<file path="src/rtl/action_gen.sv">
// action_gen: reflex-game prompt generator. Draws a pseudo-random direction per round,
// holds it for a timed answer window, inserts a blank gap, and ends the game on
// too many errors (loss) or after all rounds (win).
// Optional feature: define ACTION_GEN_SPEEDUP_EN to shrink the window by 2 ticks
// every 5 rounds, with a floor of 10 ticks.
module action_gen #(
    parameter int WINDOW_TICKS = 40,
    parameter int GAP_TICKS    = 5,
    parameter int TOTAL_ROUNDS = 30,
    parameter int MAX_WRONG    = 5
) (
    input  logic       clk,
    input  logic       rst,
    input  logic       tick,
    input  logic       start,
    input  logic [7:0] wrong_time,
    output logic       level,
    output logic [3:0] action,
    output logic [7:0] count,
    output logic       game_over,
    output logic       win
);
    typedef enum logic [1:0] {IDLE, SHOW, GAP, OVER} state_t;

    state_t      state_q, state_d;
    logic [7:0]  tcnt_q, tcnt_d, base_q, base_d, count_q, count_d;
    logic [3:0]  action_q, action_d;
    logic        level_q, level_d, over_q, over_d, win_q, win_d;
    logic [15:0] lfsr_q;
    logic [7:0]  misses, tcnt_inc, win_len;
    logic        err, idle_like;

    assign misses    = wrong_time - base_q;
    assign err       = misses >= 8'(MAX_WRONG);
    assign tcnt_inc  = tcnt_q + 8'd1;
    assign idle_like = (state_q == IDLE) || (state_q == OVER);

`ifdef ACTION_GEN_SPEEDUP_EN
    logic [7:0] win_len_q, win_len_d;

    function automatic logic [7:0] win_for(input logic [7:0] c);
        logic [7:0] dec;
        dec = 8'd2 * (c / 8'd5);
        return (8'(WINDOW_TICKS) < dec + 8'd10) ? 8'd10 : 8'(WINDOW_TICKS) - dec;
    endfunction

    assign win_len = win_len_q;

    // Window length is latched at round entry so it stays fixed for the whole round.
    always_ff @(posedge clk) begin
        if (rst) win_len_q <= '0;
        else     win_len_q <= win_len_d;
    end
`else
    assign win_len = 8'(WINDOW_TICKS);
`endif

    // State, counters, outputs and the free-running LFSR (taps 16/14/13/11).
    always_ff @(posedge clk) begin
        if (rst) begin
            state_q  <= IDLE;
            tcnt_q   <= '0;
            base_q   <= '0;
            count_q  <= '0;
            action_q <= '0;
            level_q  <= 1'b0;
            over_q   <= 1'b0;
            win_q    <= 1'b0;
            lfsr_q   <= 16'hACE1;
        end else begin
            state_q  <= state_d;
            tcnt_q   <= tcnt_d;
            base_q   <= base_d;
            count_q  <= count_d;
            action_q <= action_d;
            level_q  <= level_d;
            over_q   <= over_d;
            win_q    <= win_d;
            lfsr_q   <= {lfsr_q[0] ^ lfsr_q[2] ^ lfsr_q[3] ^ lfsr_q[5], lfsr_q[15:1]};
        end
    end

    // Next state: start from IDLE/OVER, error limit outranks window/gap expiry.
    always_comb begin
        state_d  = state_q;
        tcnt_d   = tcnt_q;
        base_d   = base_q;
        count_d  = count_q;
        action_d = action_q;
        level_d  = level_q;
        over_d   = over_q;
        win_d    = win_q;
`ifdef ACTION_GEN_SPEEDUP_EN
        win_len_d = win_len_q;
`endif
        if (idle_like) begin
            if (start) begin
                base_d   = wrong_time;
                count_d  = '0;
                win_d    = 1'b0;
                over_d   = 1'b0;
                action_d = {2'b00, lfsr_q[1:0]};
                tcnt_d   = '0;
                level_d  = 1'b1;
                state_d  = SHOW;
`ifdef ACTION_GEN_SPEEDUP_EN
                win_len_d = win_for(8'd0);
`endif
            end
        end else if (err) begin
            state_d = OVER;
            over_d  = 1'b1;
            win_d   = 1'b0;
            level_d = 1'b0;
        end else if (tick) begin
            tcnt_d = tcnt_inc;
            if (state_q == SHOW && tcnt_inc == win_len) begin
                tcnt_d  = '0;
                count_d = count_q + 8'd1;
                level_d = 1'b0;
                state_d = GAP;
            end else if (state_q == GAP && tcnt_inc == 8'(GAP_TICKS)) begin
                tcnt_d = '0;
                if (count_q == 8'(TOTAL_ROUNDS)) begin
                    state_d = OVER;
                    over_d  = 1'b1;
                    win_d   = 1'b1;
                end else begin
                    action_d = {2'b00, lfsr_q[1:0]};
                    level_d  = 1'b1;
                    state_d  = SHOW;
`ifdef ACTION_GEN_SPEEDUP_EN
                    win_len_d = win_for(count_q);
`endif
                end
            end
        end
    end

    assign level     = level_q;
    assign action    = action_q;
    assign count     = count_q;
    assign game_over = over_q;
    assign win       = win_q;
endmodule

</file>
<file path="config.mk">
export PLATFORM = ihp-sg13g2
export DESIGN_NAME = action_gen
export DESIGN_NICKNAME = d
export VERILOG_FILES = /design/src/rtl/action_gen.sv
export SDC_FILE = /design/constraint.sdc
export NUM_CORES = 1
export LEC_CHECK = 0
export BUFFER_PORTS_ARGS = -buffer_cell sg13g2_buf_4
export CORE_MARGIN = 22
export CORE_UTILIZATION = 35
export CTS_BUF_LIST = sg13g2_buf_8 sg13g2_buf_16
export CTS_CLUSTER_DIAMETER = 40
export DETAILED_ROUTE_END_ITERATION = 10
export MAX_ROUTING_LAYER = Metal4
export PLACE_DENSITY = 0.53
export SLEW_MARGIN = 20
export SYNTH_ARGS = -nofsm -noshare
export SYNTH_HDL_FRONTEND = slang
export SYNTH_SLANG_ARGS = --single-unit
</file>
<file path="constraint.sdc">
create_clock -name clk -period 1.6 [get_ports clk]
set_input_delay 0 -clock clk [delete_from_list [all_inputs] [get_ports clk]]
set_output_delay 0 -clock clk [all_outputs]
set_load 0.02 [all_outputs]
</file>
==> Word level (Yosys, flattened, before mapping) <==
Cells that the tools add are included.
{ "word_totals": {"reg_bits": 49, "input_bits": 12, "output_inout_bits": 15, "word_cells": 86} }
{ "classes": {"add_sub_neg": 3, "magnitude_cmp": 1, "eq_ne": 12, "n_mux": 40, "bitwise": 3, "n_reduce_logical": 18} }
{ "ops": {"columns": ["cell", "count"], "rows": [
  ["2-to-1 mux 8 bit", 10],
  ["2-to-1 mux 4 bit", 7],
  ["adder 8 x 1 -> 8 bit (second input constant)", 2],
  ["2-to-1 mux 1 bit", 16],
  ["2-to-1 mux 2 bit", 7],
  ["nonzero test 3 bit", 3],
  ["== test 8 x 3 -> 1 bit (second input constant)", 1],
  ["== test 8 x 5 -> 1 bit (second input constant)", 1],
  ["== test 8 x 6 -> 1 bit (second input constant)", 1],
  [">= comparator 8 x 3 -> 1 bit (second input constant)", 1],
  ["AND reduction 4 bit", 2],
  ["subtractor 8 bit", 1],
  ["!= test 2 bit (second input constant)", 3],
  ["AND reduction 3 bit", 2],
  ["AND reduction 6 bit", 1],
  ["nonzero test 2 bit", 3],
  ["AND reduction 5 bit", 1],
  ["== test 2 bit (second input constant)", 2],
  ["!= test 4 bit (second input constant)", 1],
  ["nonzero test 4 bit", 1],
  ["!= test 3 bit (second input constant)", 1],
  ["bitwise XOR 1 bit", 3],
  ["== test 2 x 1 -> 1 bit (second input constant)", 1],
  ["logical AND 1 bit", 2],
  ["other kinds (4)", 4]
]} }

==> Depth between registers and ports, before layout <==
Gate-level depths: netlist (run 1).
{ "logic_depth": {"depth_word": 8, "mapped_depth": 9, "ltp_nobuf": 7} }

==> Least setup slack after synthesis (run 1) <==
OpenSTA, ideal clock, no wires.
{ "synth_path": {"kind": "flip-flop to flip-flop", "from": "register state_q[0]", "to": "register count_q[7] (netlist: count[7])", "setup_time_ns": 0.119, "arrival_time_ns": 1.272, "required_ns": 1.481, "slack_ns": 0.209, "stages_incl_launch_ff": 8, "n_path_buf": 0, "synth_period_minus_slack_ns": 1.391, "cell_sequence": "dfrbpq_1 -> xnor2_1 -> nand2_2 -> nand2_1 -> and4_1 -> nand4_1 -> mux2_1 -> or2_1"} }
{ "synth_between": {"elab_chain_len": 4, "word_cells_on_any_way": 11, "classes_between": "4 x eq/ne; 1 x mux; 6 x reduce/logical"} }
{ "synth_lines": {"columns": ["item", "line", "text"], "rows": [
  ["from (decl)", "25", "state_t state_q, state_d;"],
  ["from (signal assigned)", "71", "state_q <= state_d;"],
  ["== test 2 bit (tied with other cells)", "36", "assign idle_like = (state_q == IDLE) || (state_q == OVER);"],
  ["logical OR 1 bit or logical AND 1 bit (tied branches)", "36, 117", null],
  ["!= test 2 x 1 -> 1 bit (no source line) (tied with other cells)", null, null],
  ["AND reduction 4 bit (no source line)", null, null],
  ["to (signal assigned)", "74", "count_q <= count_d;"],
  ["to (decl)", "26", "logic [7:0] tcnt_q, tcnt_d, base_q, base_d, count_q, count_d;"]
]} }
Several ways; a longest one is shown, not always the timed one.
A chain may end at the register's enable or synchronous reset.

==> Worst setup path in the final report (run 1) <==
{ "layout_path": {"from": "input wrong_time[2]", "to": "register count_q[7] (netlist: count[7])"} }
{ "layout_between": {"elab_chain_len": 4} }
{ "layout_lines": {"columns": ["item", "line", "text"], "rows": [
  ["from (decl)", "16", "input logic [7:0] wrong_time,"],
  ["subtractor 8 bit", "33", "assign misses = wrong_time - base_q;"],
  [">= comparator 8 x 3 -> 1 bit", "34", "assign err = misses >= 8'(MAX_WRONG);"],
  ["!= test 2 x 1 -> 1 bit (no source line)", null, null],
  ["AND reduction 4 bit (no source line)", null, null]
]} }
Every way passes these cells.

==> metrics.cfg, run 1 <==
[status]
status = complete, no violations

[grt]
grt_overflow = 0
grt_max_degree = 9
grt_pass1_wl_um = 15200
antenna_found_initial = 0
grt_pass1_vias = 2426
grtUsageTotal_pct = 7.05

[place]
dpl_cell_area_um2 = 5630
place_ws_ns = -0.00407
gp_congestion = 0.603
portBuffers = 24
dp_hpwl_um = 7070

[clocking]
cts_sinks = 47
cts_made_buffers = 9
h-tree-depth = 3
clock_path_buffers = 2
clkTransAtPathRegs_ns = 0.03
cts_tree = done
cts_root_buf = buf_8
clk_latency_ns = 0.18

[sta]
fmax_mhz = 666
final-setup-viol-count = 0
drv_fanout = 0
finalWorstSetupSlack_ns = 0.0986
relSlewSlack_pct = 88.9
min_period_ns = 1.50
min_period_over_period_pct = 93.8
finalClockSkew_ns = 0.00716
tightest_slew_ns = 0.277
hold_viol_final = 0
slew_violations = 0

[floorplanning]
core_area_um2 = 13800
initial_utilization_pct = 35.5
nWellTaps = 0
row_count = 31
die_w_um = 162
dieArea_um2 = 26400
die-height_um = 162
ios = 27

[finish]
seq_area_um2 = 2310
design_area_um2 = 6020
drive_gt1_share_pct = 11.2
syn_to_final_growth_pct = 22.5
fillerInstances = 878
multiInputGateArea_um2 = 2380
antenna_cells = 0
fin_nets = 440

[pwr]
pwr-share-seq_pct = 62.7
comb_power_share_pct = 10.1
pwr-share-clk_pct = 27.3
peakVddDrop_uv = 3280
p_sw_uw = 481
internal-power_mw = 2.17
total_power_mw = 2.65
swShare_pct = 18.2
leakage_nw = 509
powerDensity_nw_per_um2 = 440

[critical_path]
cp.arrival_ns = 1.56
critPathLaunchType = input pin
crit_path_max_fanout = 5
required_ns = 1.66
cp-end-kind = register
crit_type = in -> reg

[logic_synthesis]
syn_area_um2 = 4910
synth_top_cell_by_area = dfrbpq_1
ys_types = 32
yosysWarnings = 1
synth.area.top_cells = dfrbpq_1 47%, nand2_1 6.2%, o21ai_1 5.2%
synth_seq_cells = 47
synth_common_cells = 47 x dfrbpq_1, 42 x nand2_1, 28 x o21ai_1
netlist.area_leader.share_pct = 46.9
ys.flop_type = dfrbpq_1
syn_avg_cell_area_um2 = 15.0
ys_seq_area_share_pct = 46.9
synthesis.instances = 328
synth.most_common_cell = dfrbpq_1

[flow_run]
cap_violations = 0

[routing]
dr_total_vias = 2436
dr.pass1.iters = 4
drtIter0Drc = 109
vias_per_cell = 5.70
wl_um = 9360
wl_per_cell_um = 21.9
dr_wl_metal4_um = 93
metal3_length_um = 4040
route.detailed.drc = 0
metal2Wirelength_um = 5230
ant_nets = 0

[worst_hold_path]
hold_path_class = in -> reg

routing by layer:
metal | global-route usage (%) | part of all wire, % | vias to the layer above
Metal1 | - | - | 1318
Metal2 | 13.1 | 56 | 1090
Metal3 | 7.80 | 43 | 28
Metal4 | 0 | 0.99 | 0
Metal5 | - | 0 | -
layout make-up:
class	count	area share, %
inverter	14	1.27
sequential	47	38.3
multi-input combinational	248	39.6
tie	49	5.91
clock inverter	1	0.0904
timing repair buffer	59	11.3
clock buffer	9	3.53
cell families after synthesis:
group,Yosys count,share of synthesized area [%]
simple gates,175,32.4
compound gates,60,11.7
flops,47,46.9
buf+inv,31,4.58
xor+xnor,9,2.66
mux,4,1.48
other cells,2,0.295
state kept, by name, indices dropped and copies added, names as in the netlist:
signal,count
lfsr_q,16
base_q,8
count,8
tcnt_q,8
action,2
state_q,2
game_over,1
level,1
win,1
layout by cell type (no fill, tap or decap), types with 9 or more instances in the layout:
| cell | n |
|---|---|
| nor2_1 | 21 |
| buf_1 | 23 |
| nor2b_1 | 18 |
| tiehi | 47 |
| buf_4 | 26 |
| nand4_1 | 12 |
| or2_1 | 10 |
| nor3_1 | 12 |
| a21oi_1 | 24 |
| nand2_1 | 41 |
| nand3_1 | 14 |
| inv_1 | 15 |
| o21ai_1 | 28 |
| buf_8 | 9 |
| and2_1 | 11 |
| dfrbpq_1 | 45 |
critical path, cell delays in order:
cell,delay (ns)
dlygate4sd3_1,0.35
buf_4,0.10
inv_1,0.04
a221oi_1,0.17
buf_2,0.14
o21ai_1,0.06
a22oi_1,0.11
buf_2,0.13
buf_2,0.08
nand4_1,0.11
mux2_1,0.16
or2_1,0.11
power groups by stage:
stage,Combinational [mW],Sequential (mW),Clock (mW)
floorplan,0.168,1.67,0
global placement,0.243,1.67,0
detailed placement,0.244,1.67,0
CTS,0.257,1.66,0.754
global route,0.297,1.66,0.787
finish,0.267,1.66,0.721
repair_timing:
action | CTS | global route
hold buffers | 6 | 0
pin swaps | 1 | 5
endpoints found under the hold margin | 6 | 0
resized for setup | 1 | 11
endpoints found under the setup margin | 2 | 22
setup buffers | 1 | 5
path summary, 6_finish.rpt:
check | start | to | slack, ns | cells past startpoint
worst min register to register | lfsr_q[4] | lfsr_q[3] | 0.26 | 1
worst max-delay path | wrong_time[2] | count[7] | 0.1 | 12
worst max register to register | base_q[5] | tcnt_q[4] | 0.1 | 9
worst min-delay path | wrong_time[7] | base_q[7] | 0.01 | 3
through the flow:
step,util (%),setup TNS (ns),instances,hold WS [ns]
5_1_grt,43.5,-0.0122,427,0.0117
3_5_place_dp,40.7,-0.00655,406,0.164
6_report,43.5,0,427,0.0113
2_1_floorplan,-,0,375,0.106
4_1_cts,43.0,0,423,0.0000295
3_3_place_gp,40.7,0,406,0.159
(Power assumes the default switching activity.)
==> inputs of run 2 (changes only) <==
--- a/config.mk
+++ b/config.mk
@@ -12,7 +12,7 @@
 export CTS_CLUSTER_DIAMETER = 40
 export DETAILED_ROUTE_END_ITERATION = 10
 export MAX_ROUTING_LAYER = Metal4
-export PLACE_DENSITY = 0.53
+export PLACE_DENSITY = 0.55
 export SLEW_MARGIN = 20
 export SYNTH_ARGS = -nofsm -noshare
 export SYNTH_HDL_FRONTEND = slang
==> constraint.sdc (replaced) <==
create_clock -name clk -period 1.91 [get_ports clk]
set_input_delay 0 -clock clk [delete_from_list [all_inputs] [get_ports clk]]
set_output_delay 0 -clock clk [all_outputs]
set_load 0.02 [all_outputs]
==> run 2 against run 1 <==
Cell area is 2.1% lower. Highest routed layer unchanged. Sequential cell count stayed put. Clock-buffer cell count stayed put. Critical path depth is 2 lower. Global-route usage is 0.13 points lower. Routed wire length is 4.5% lower. Combinational power is 22% lower. Setup slack better by 0.068 ns. Via count is 2.1% lower.
==> metrics.cfg, run 2 (synthesis gave the netlist of run 1 again) <==
[status]
status = complete, no violations  ; unchanged

[flow_run]
cap_violations = 0  ; unchanged

[routing]
wl_um = 8930  ; was 9360 µm
dr_total_vias = 2385  ; was 2,436
vias_per_cell = 5.75  ; was 5.70
wl_per_cell_um = 21.5  ; was 21.9 µm
drtIter0Drc = 125  ; was 109
dr.pass1.iters = 4  ; unchanged
route.detailed.drc = 0  ; unchanged
ant_nets = 0  ; unchanged

[sta]
finalWorstSetupSlack_ns = 0.167  ; was 0.0986 ns
final-setup-viol-count = 0  ; unchanged
min_period_over_period_pct = 91.3
finalSetupTns_ns = 0  ; unchanged
grt_setup_unrepaired = false
hold_viol_final = 0  ; unchanged
drv_fanout = 0  ; unchanged
finalClockSkew_ns = 0.00313  ; was 0.00716 ns
min_period_ns = 1.74
fin_hold_ws_ns = 0.0152  ; was 0.0113 ns
tightest_slew_ns = 0.396  ; was 0.277 ns
relSlewSlack_pct = 84.2  ; was 88.9%
slew_violations = 0  ; unchanged
fmax_mhz = 574

[finish]
mostFrequentLayoutCells = 47 x dfrbpq_1, 47 x tiehi, 42 x nand2_1  ; was 47 x tiehi, 45 x dfrbpq_1, 41 x nand2_1
syn_to_final_growth_pct = 19.9  ; was 22.5%
antenna_cells = 0  ; unchanged
fillerInstances = 882  ; was 878
fin_nets = 428  ; was 440
top_register = lfsr_q  ; unchanged
seq_area_um2 = 2300  ; was 2310 µm²
design_area_um2 = 5890  ; was 6020 µm²
multiInputGateArea_um2 = 2370  ; was 2380 µm²
fin_util_pct = 42.6  ; was 43.5%
instances_no_fill = 415  ; was 427
largest_reg_flops = 16  ; unchanged
drive_gt1_share_pct = 8.43  ; was 11.2%

[critical_path]
crit_type = in -> reg  ; unchanged
cp.arrival_ns = 1.79  ; was 1.56 ns
cp-end-kind = register  ; unchanged
critPathLaunchType = input pin  ; unchanged
required_ns = 1.95  ; was 1.66 ns
crit_path_max_fanout = 5  ; unchanged

[clocking]
cts_sinks = 47  ; unchanged
cts_root_buf = buf_8  ; unchanged
clock_path_buffers = 2  ; unchanged
cts_made_buffers = 9  ; unchanged
cts_tree = done  ; unchanged
clk_latency_ns = 0.17  ; was 0.18 ns
h-tree-depth = 3  ; unchanged
clkTransAtPathRegs_ns = 0.03  ; about the same

[worst_hold_path]
hold_path_class = in -> reg  ; unchanged

[grt]
grt_max_degree = 9  ; unchanged
grtUsageTotal_pct = 6.92  ; was 7.05%
grt_pass1_vias = 2492  ; was 2,426
antenna_found_initial = 0  ; unchanged
grt_overflow = 0  ; unchanged
grt_pass1_wl_um = 15000  ; was 15,200 µm

[floorplanning]
nWellTaps = 0  ; unchanged
initial_utilization_pct = 35.5  ; unchanged
dieArea_um2 = 26400  ; unchanged
die_w_um = 162  ; unchanged
ios = 27  ; unchanged
row_count = 31  ; unchanged
die-height_um = 162  ; unchanged
core_area_um2 = 13800  ; unchanged

[pwr]
peakVddDrop_uv = 4550  ; was 3280 µV
total_power_mw = 2.19  ; was 2.65 mW
leakage_nw = 519  ; was 509 nW
powerDensity_nw_per_um2 = 372  ; was 440 nW/µm²

[place]
gp_congestion = 0.596  ; was 0.603
dp_hpwl_um = 6950  ; was 7070 µm
place_ws_ns = 0.254  ; was -0.00407 ns
numPlacedInstances = 399  ; was 406
dpl_cell_area_um2 = 5580  ; was 5630 µm²
portBuffers = 24  ; unchanged

run 2: cell types whose count changed in the layout (fill, tap and decap cells not counted), moves of 2 or more:
cell,previous run,this run
dfrbpq_2,2,0
dfrbpq_1,45,47
buf_2,4,0
buf_4,26,24
buf_1,23,17
run 2: repair_timing:
action                    in CTS  in global routing
setup buffers                  0                  0
gates resized for setup        0                  0
hold endpoints to repair       6                  0
hold buffers                   6                  0
run 2: area by class of cell:
class	instances	area share, %
clock buffers	9	3.60
clock inverters	1	0.0924
inverters	14	1.29
multi-input cells	248	40.2
flip-flops and latches	47	39.1
tie cells	49	6.03
repair buffers	47	9.67
run 2: routing by layer:
metal / share of wire [%] / GRT usage (%) / wire length (µm)
Metal3: 46 / 8.25 / 4080
Metal4: 2.5 / 0 / 219
Metal2: 52 / 12.1 / 4640
Metal5: 0 / - / 0
run 2: worst paths after layout:
| path | slack, ns | end | cells after the start | from |
|---|---|---|---|---|
| max reg2reg | 0.23 | tcnt_q[1] | 8 | base_q[1] |
| min | 0.02 | base_q[4] | 3 | wrong_time[4] |
| max | 0.17 | tcnt_q[1] | 10 | wrong_time[1] |
| min reg2reg | 0.26 | lfsr_q[8] | 1 | lfsr_q[9] |
run 2: worst max-delay path: stages:
cell,delay [ns]
dlygate4sd3_1,0.35
buf_4,0.09
nand2b_1,0.08
a221oi_1,0.30
o21ai_1,0.11
a22oi_1,0.19
nand4_1,0.27
buf_1,0.17
o21ai_1,0.12
nand3_1,0.10
run 2: report_power, final:
part	switching, mW	total (mW)	internal (mW)
Sequential	0.0179	1.39	1.37
Clock	0.244	0.592	0.348
Combinational	0.124	0.209	0.0856
Total	0.385	2.19	1.80
==> inputs of run 3 (changes only) <==
--- a/config.mk
+++ b/config.mk
@@ -7,12 +7,12 @@
 export LEC_CHECK = 0
 export BUFFER_PORTS_ARGS = -buffer_cell sg13g2_buf_4
 export CORE_MARGIN = 22
-export CORE_UTILIZATION = 35
+export CORE_UTILIZATION = 64
 export CTS_BUF_LIST = sg13g2_buf_8 sg13g2_buf_16
 export CTS_CLUSTER_DIAMETER = 40
 export DETAILED_ROUTE_END_ITERATION = 10
 export MAX_ROUTING_LAYER = Metal4
-export PLACE_DENSITY = 0.55
+export PLACE_DENSITY = 0.9
 export SLEW_MARGIN = 20
 export SYNTH_ARGS = -nofsm -noshare
 export SYNTH_HDL_FRONTEND = slang
==> run 3 against run 2 <==
Total power fell by 0.89%. Clock skew fell by 0.00064 ns. Register-to-register slack got worse by 0.08 ns. Die area fell by 34%. Critical path type unchanged. Critical path depth did not move.
==> metrics.cfg, run 3 (synthesis gave the netlist of run 1 again) <==
[sta]
finalClockSkew_ns = 0.00249  ; was 0.00313 ns
fin_hold_ws_ns = 0.00928  ; was 0.0152 ns
slew_violations = 0  ; unchanged
finalWorstSetupSlack_ns = 0.0588  ; was 0.167 ns
tightest_slew_ns = 0.376  ; was 0.396 ns
hold_viol_final = 0  ; unchanged
relSlewSlack_pct = 85.0  ; was 84.2%
finalSetupTns_ns = 0  ; unchanged
drv_fanout = 0  ; unchanged
min_period_ns = 1.85  ; was 1.74 ns
final-setup-viol-count = 0  ; unchanged
min_period_over_period_pct = 96.9  ; was 91.3%
fmax_mhz = 540  ; was 574 MHz

[worst_hold_path]
hold_path_class = in -> reg  ; unchanged
min_to = base_q[0]  ; was base_q[4]
min_path_cells = 3  ; unchanged
min_from = wrong_time[0]  ; was wrong_time[4]

[place]
place_ws_ns = 0.150  ; was 0.254 ns
dp_hpwl_um = 6520  ; was 6950 µm
numPlacedInstances = 396  ; was 399
portBuffers = 24  ; unchanged
dpl_cell_area_um2 = 5560  ; was 5580 µm²
gp_congestion = 0.592  ; was 0.596

[routing]
dr_total_vias = 2429  ; was 2,385
route.detailed.drc = 0  ; unchanged
dr.pass1.iters = 4  ; unchanged
wl_per_cell_um = 21.1  ; was 21.5 µm
vias_per_cell = 5.94  ; was 5.75
wl_um = 8630  ; was 8930 µm
drtIter0Drc = 99  ; was 125
ant_nets = 0  ; unchanged

[clocking]
clk_latency_ns = 0.17  ; about the same
clock_path_buffers = 2  ; unchanged
cts_resized = 0  ; unchanged
cts_sinks = 47  ; unchanged
clkTransAtPathRegs_ns = 0.03  ; about the same
h-tree-depth = 3  ; unchanged
cts_made_buffers = 9  ; unchanged
cts_root_buf = buf_8  ; unchanged
cts_tree = done  ; unchanged

[floorplanning]
die_w_um = 132  ; was 162 µm
nWellTaps = 0  ; unchanged
dieArea_um2 = 17300  ; was 26,400 µm²
core_area_um2 = 7600  ; was 13,800 µm²
ios = 27  ; unchanged
die-height_um = 132  ; was 162 µm
initial_utilization_pct = 64.7  ; was 35.5%
row_count = 23  ; was 31

[grt]
grtUsageTotal_pct = 9.62  ; was 6.92%
grt_max_degree = 9  ; unchanged
antenna_found_initial = 0  ; unchanged
grt_overflow = 0  ; unchanged
grt_pass1_vias = 2350  ; was 2,492
grt_pass1_wl_um = 13800  ; was 15,000 µm

[critical_path]
required_ns = 1.96  ; was 1.95 ns
r2r_cells = 8  ; unchanged
r2r_end = tcnt_q[2]  ; was tcnt_q[1]
r2r-start = base_q[1]  ; unchanged
cp-end-kind = register  ; unchanged
crit_type = in -> reg  ; unchanged
crit_path_max_fanout = 8  ; was 5
cp.arrival_ns = 1.90  ; was 1.79 ns
critPathLaunchType = input pin  ; unchanged
rrSetupSlack_ns = 0.15  ; was 0.23 ns

[finish]
syn_to_final_growth_pct = 18.3  ; was 19.9%
largest_reg_flops = 16  ; unchanged
fin_nets = 422  ; was 428
instances_no_fill = 409  ; was 415
antenna_cells = 0  ; unchanged
design_area_um2 = 5810  ; was 5890 µm²
drive_gt1_share_pct = 8.80  ; was 8.43%
fin_util_pct = 76.5  ; was 42.6%
mostFrequentLayoutCells = 47 x dfrbpq_1, 47 x tiehi, 42 x nand2_1  ; unchanged
top_register = lfsr_q  ; unchanged

[pwr]
powerDensity_nw_per_um2 = 374  ; was 372 nW/µm²
leakage_nw = 144  ; was 519 nW
total_power_mw = 2.17  ; was 2.19 mW
peakVddDrop_uv = 2830  ; was 4550 µV

[flow_run]
cap_violations = 0  ; unchanged

[status]
status = complete, no violations  ; unchanged

==> run 3: what timing repair did <==
action	CTS	global route
endpoints found under the setup margin	0	7
hold endpoints to repair	0	1
hold buffers	0	1
setup buffers	0	2
==> run 3: worst max-delay path by stage <==
stage	from	end	slack [ns]
after floorplan	state_q[0]	count[7]	0.52
after global placement	base_q[1]	count[1]	0.23
after detailed placement	base_q[1]	count[1]	0.15
after CTS	base_q[1]	count[1]	0.13
after global routing	wrong_time[1]	tcnt_q[3]	-0.01
final	wrong_time[1]	tcnt_q[2]	0.06
==> run 3: power by group <==
| part | switching (mW) | internal (mW) |
|---|---|---|
| Combinational | 0.128 | 0.0811 |
| Sequential | 0.0186 | 1.37 |
| Clock | 0.224 | 0.347 |
| Total | 0.371 | 1.80 |
==> run 3: metal layers <==
metal	vias to the layer above	track usage [%]	wire (µm)
Metal5	-	-	0
Metal4	0	0	422
Metal3	92	9.91	3500
Metal1	1279	-	-
Metal2	1058	18.9	4710
==> run 3: worst max-delay path, cell delays in order <==
cell and delay, ns:
dlygate4sd3_1 0.37, buf_4 0.10, nand2b_1 0.08, a221oi_1 0.30, o21ai_1 0.11, a22oi_1 0.31, nand4_1 0.23, buf_1 0.17
or4_1 0.17, nand3_1 0.05
==> run 3: layout make-up <==
| class | instances | area, µm² |
|---|---|---|
| fillers | 338 | 1780 |
| tie cells | 49 | 356 |
| inverters | 14 | 76.2 |
| flip-flops and latches | 47 | 2300 |
| repair buffers | 41 | 488 |
| clock buffers | 9 | 212 |
| clock inverters | 1 | 5.44 |
| multi-input cells | 248 | 2370 |
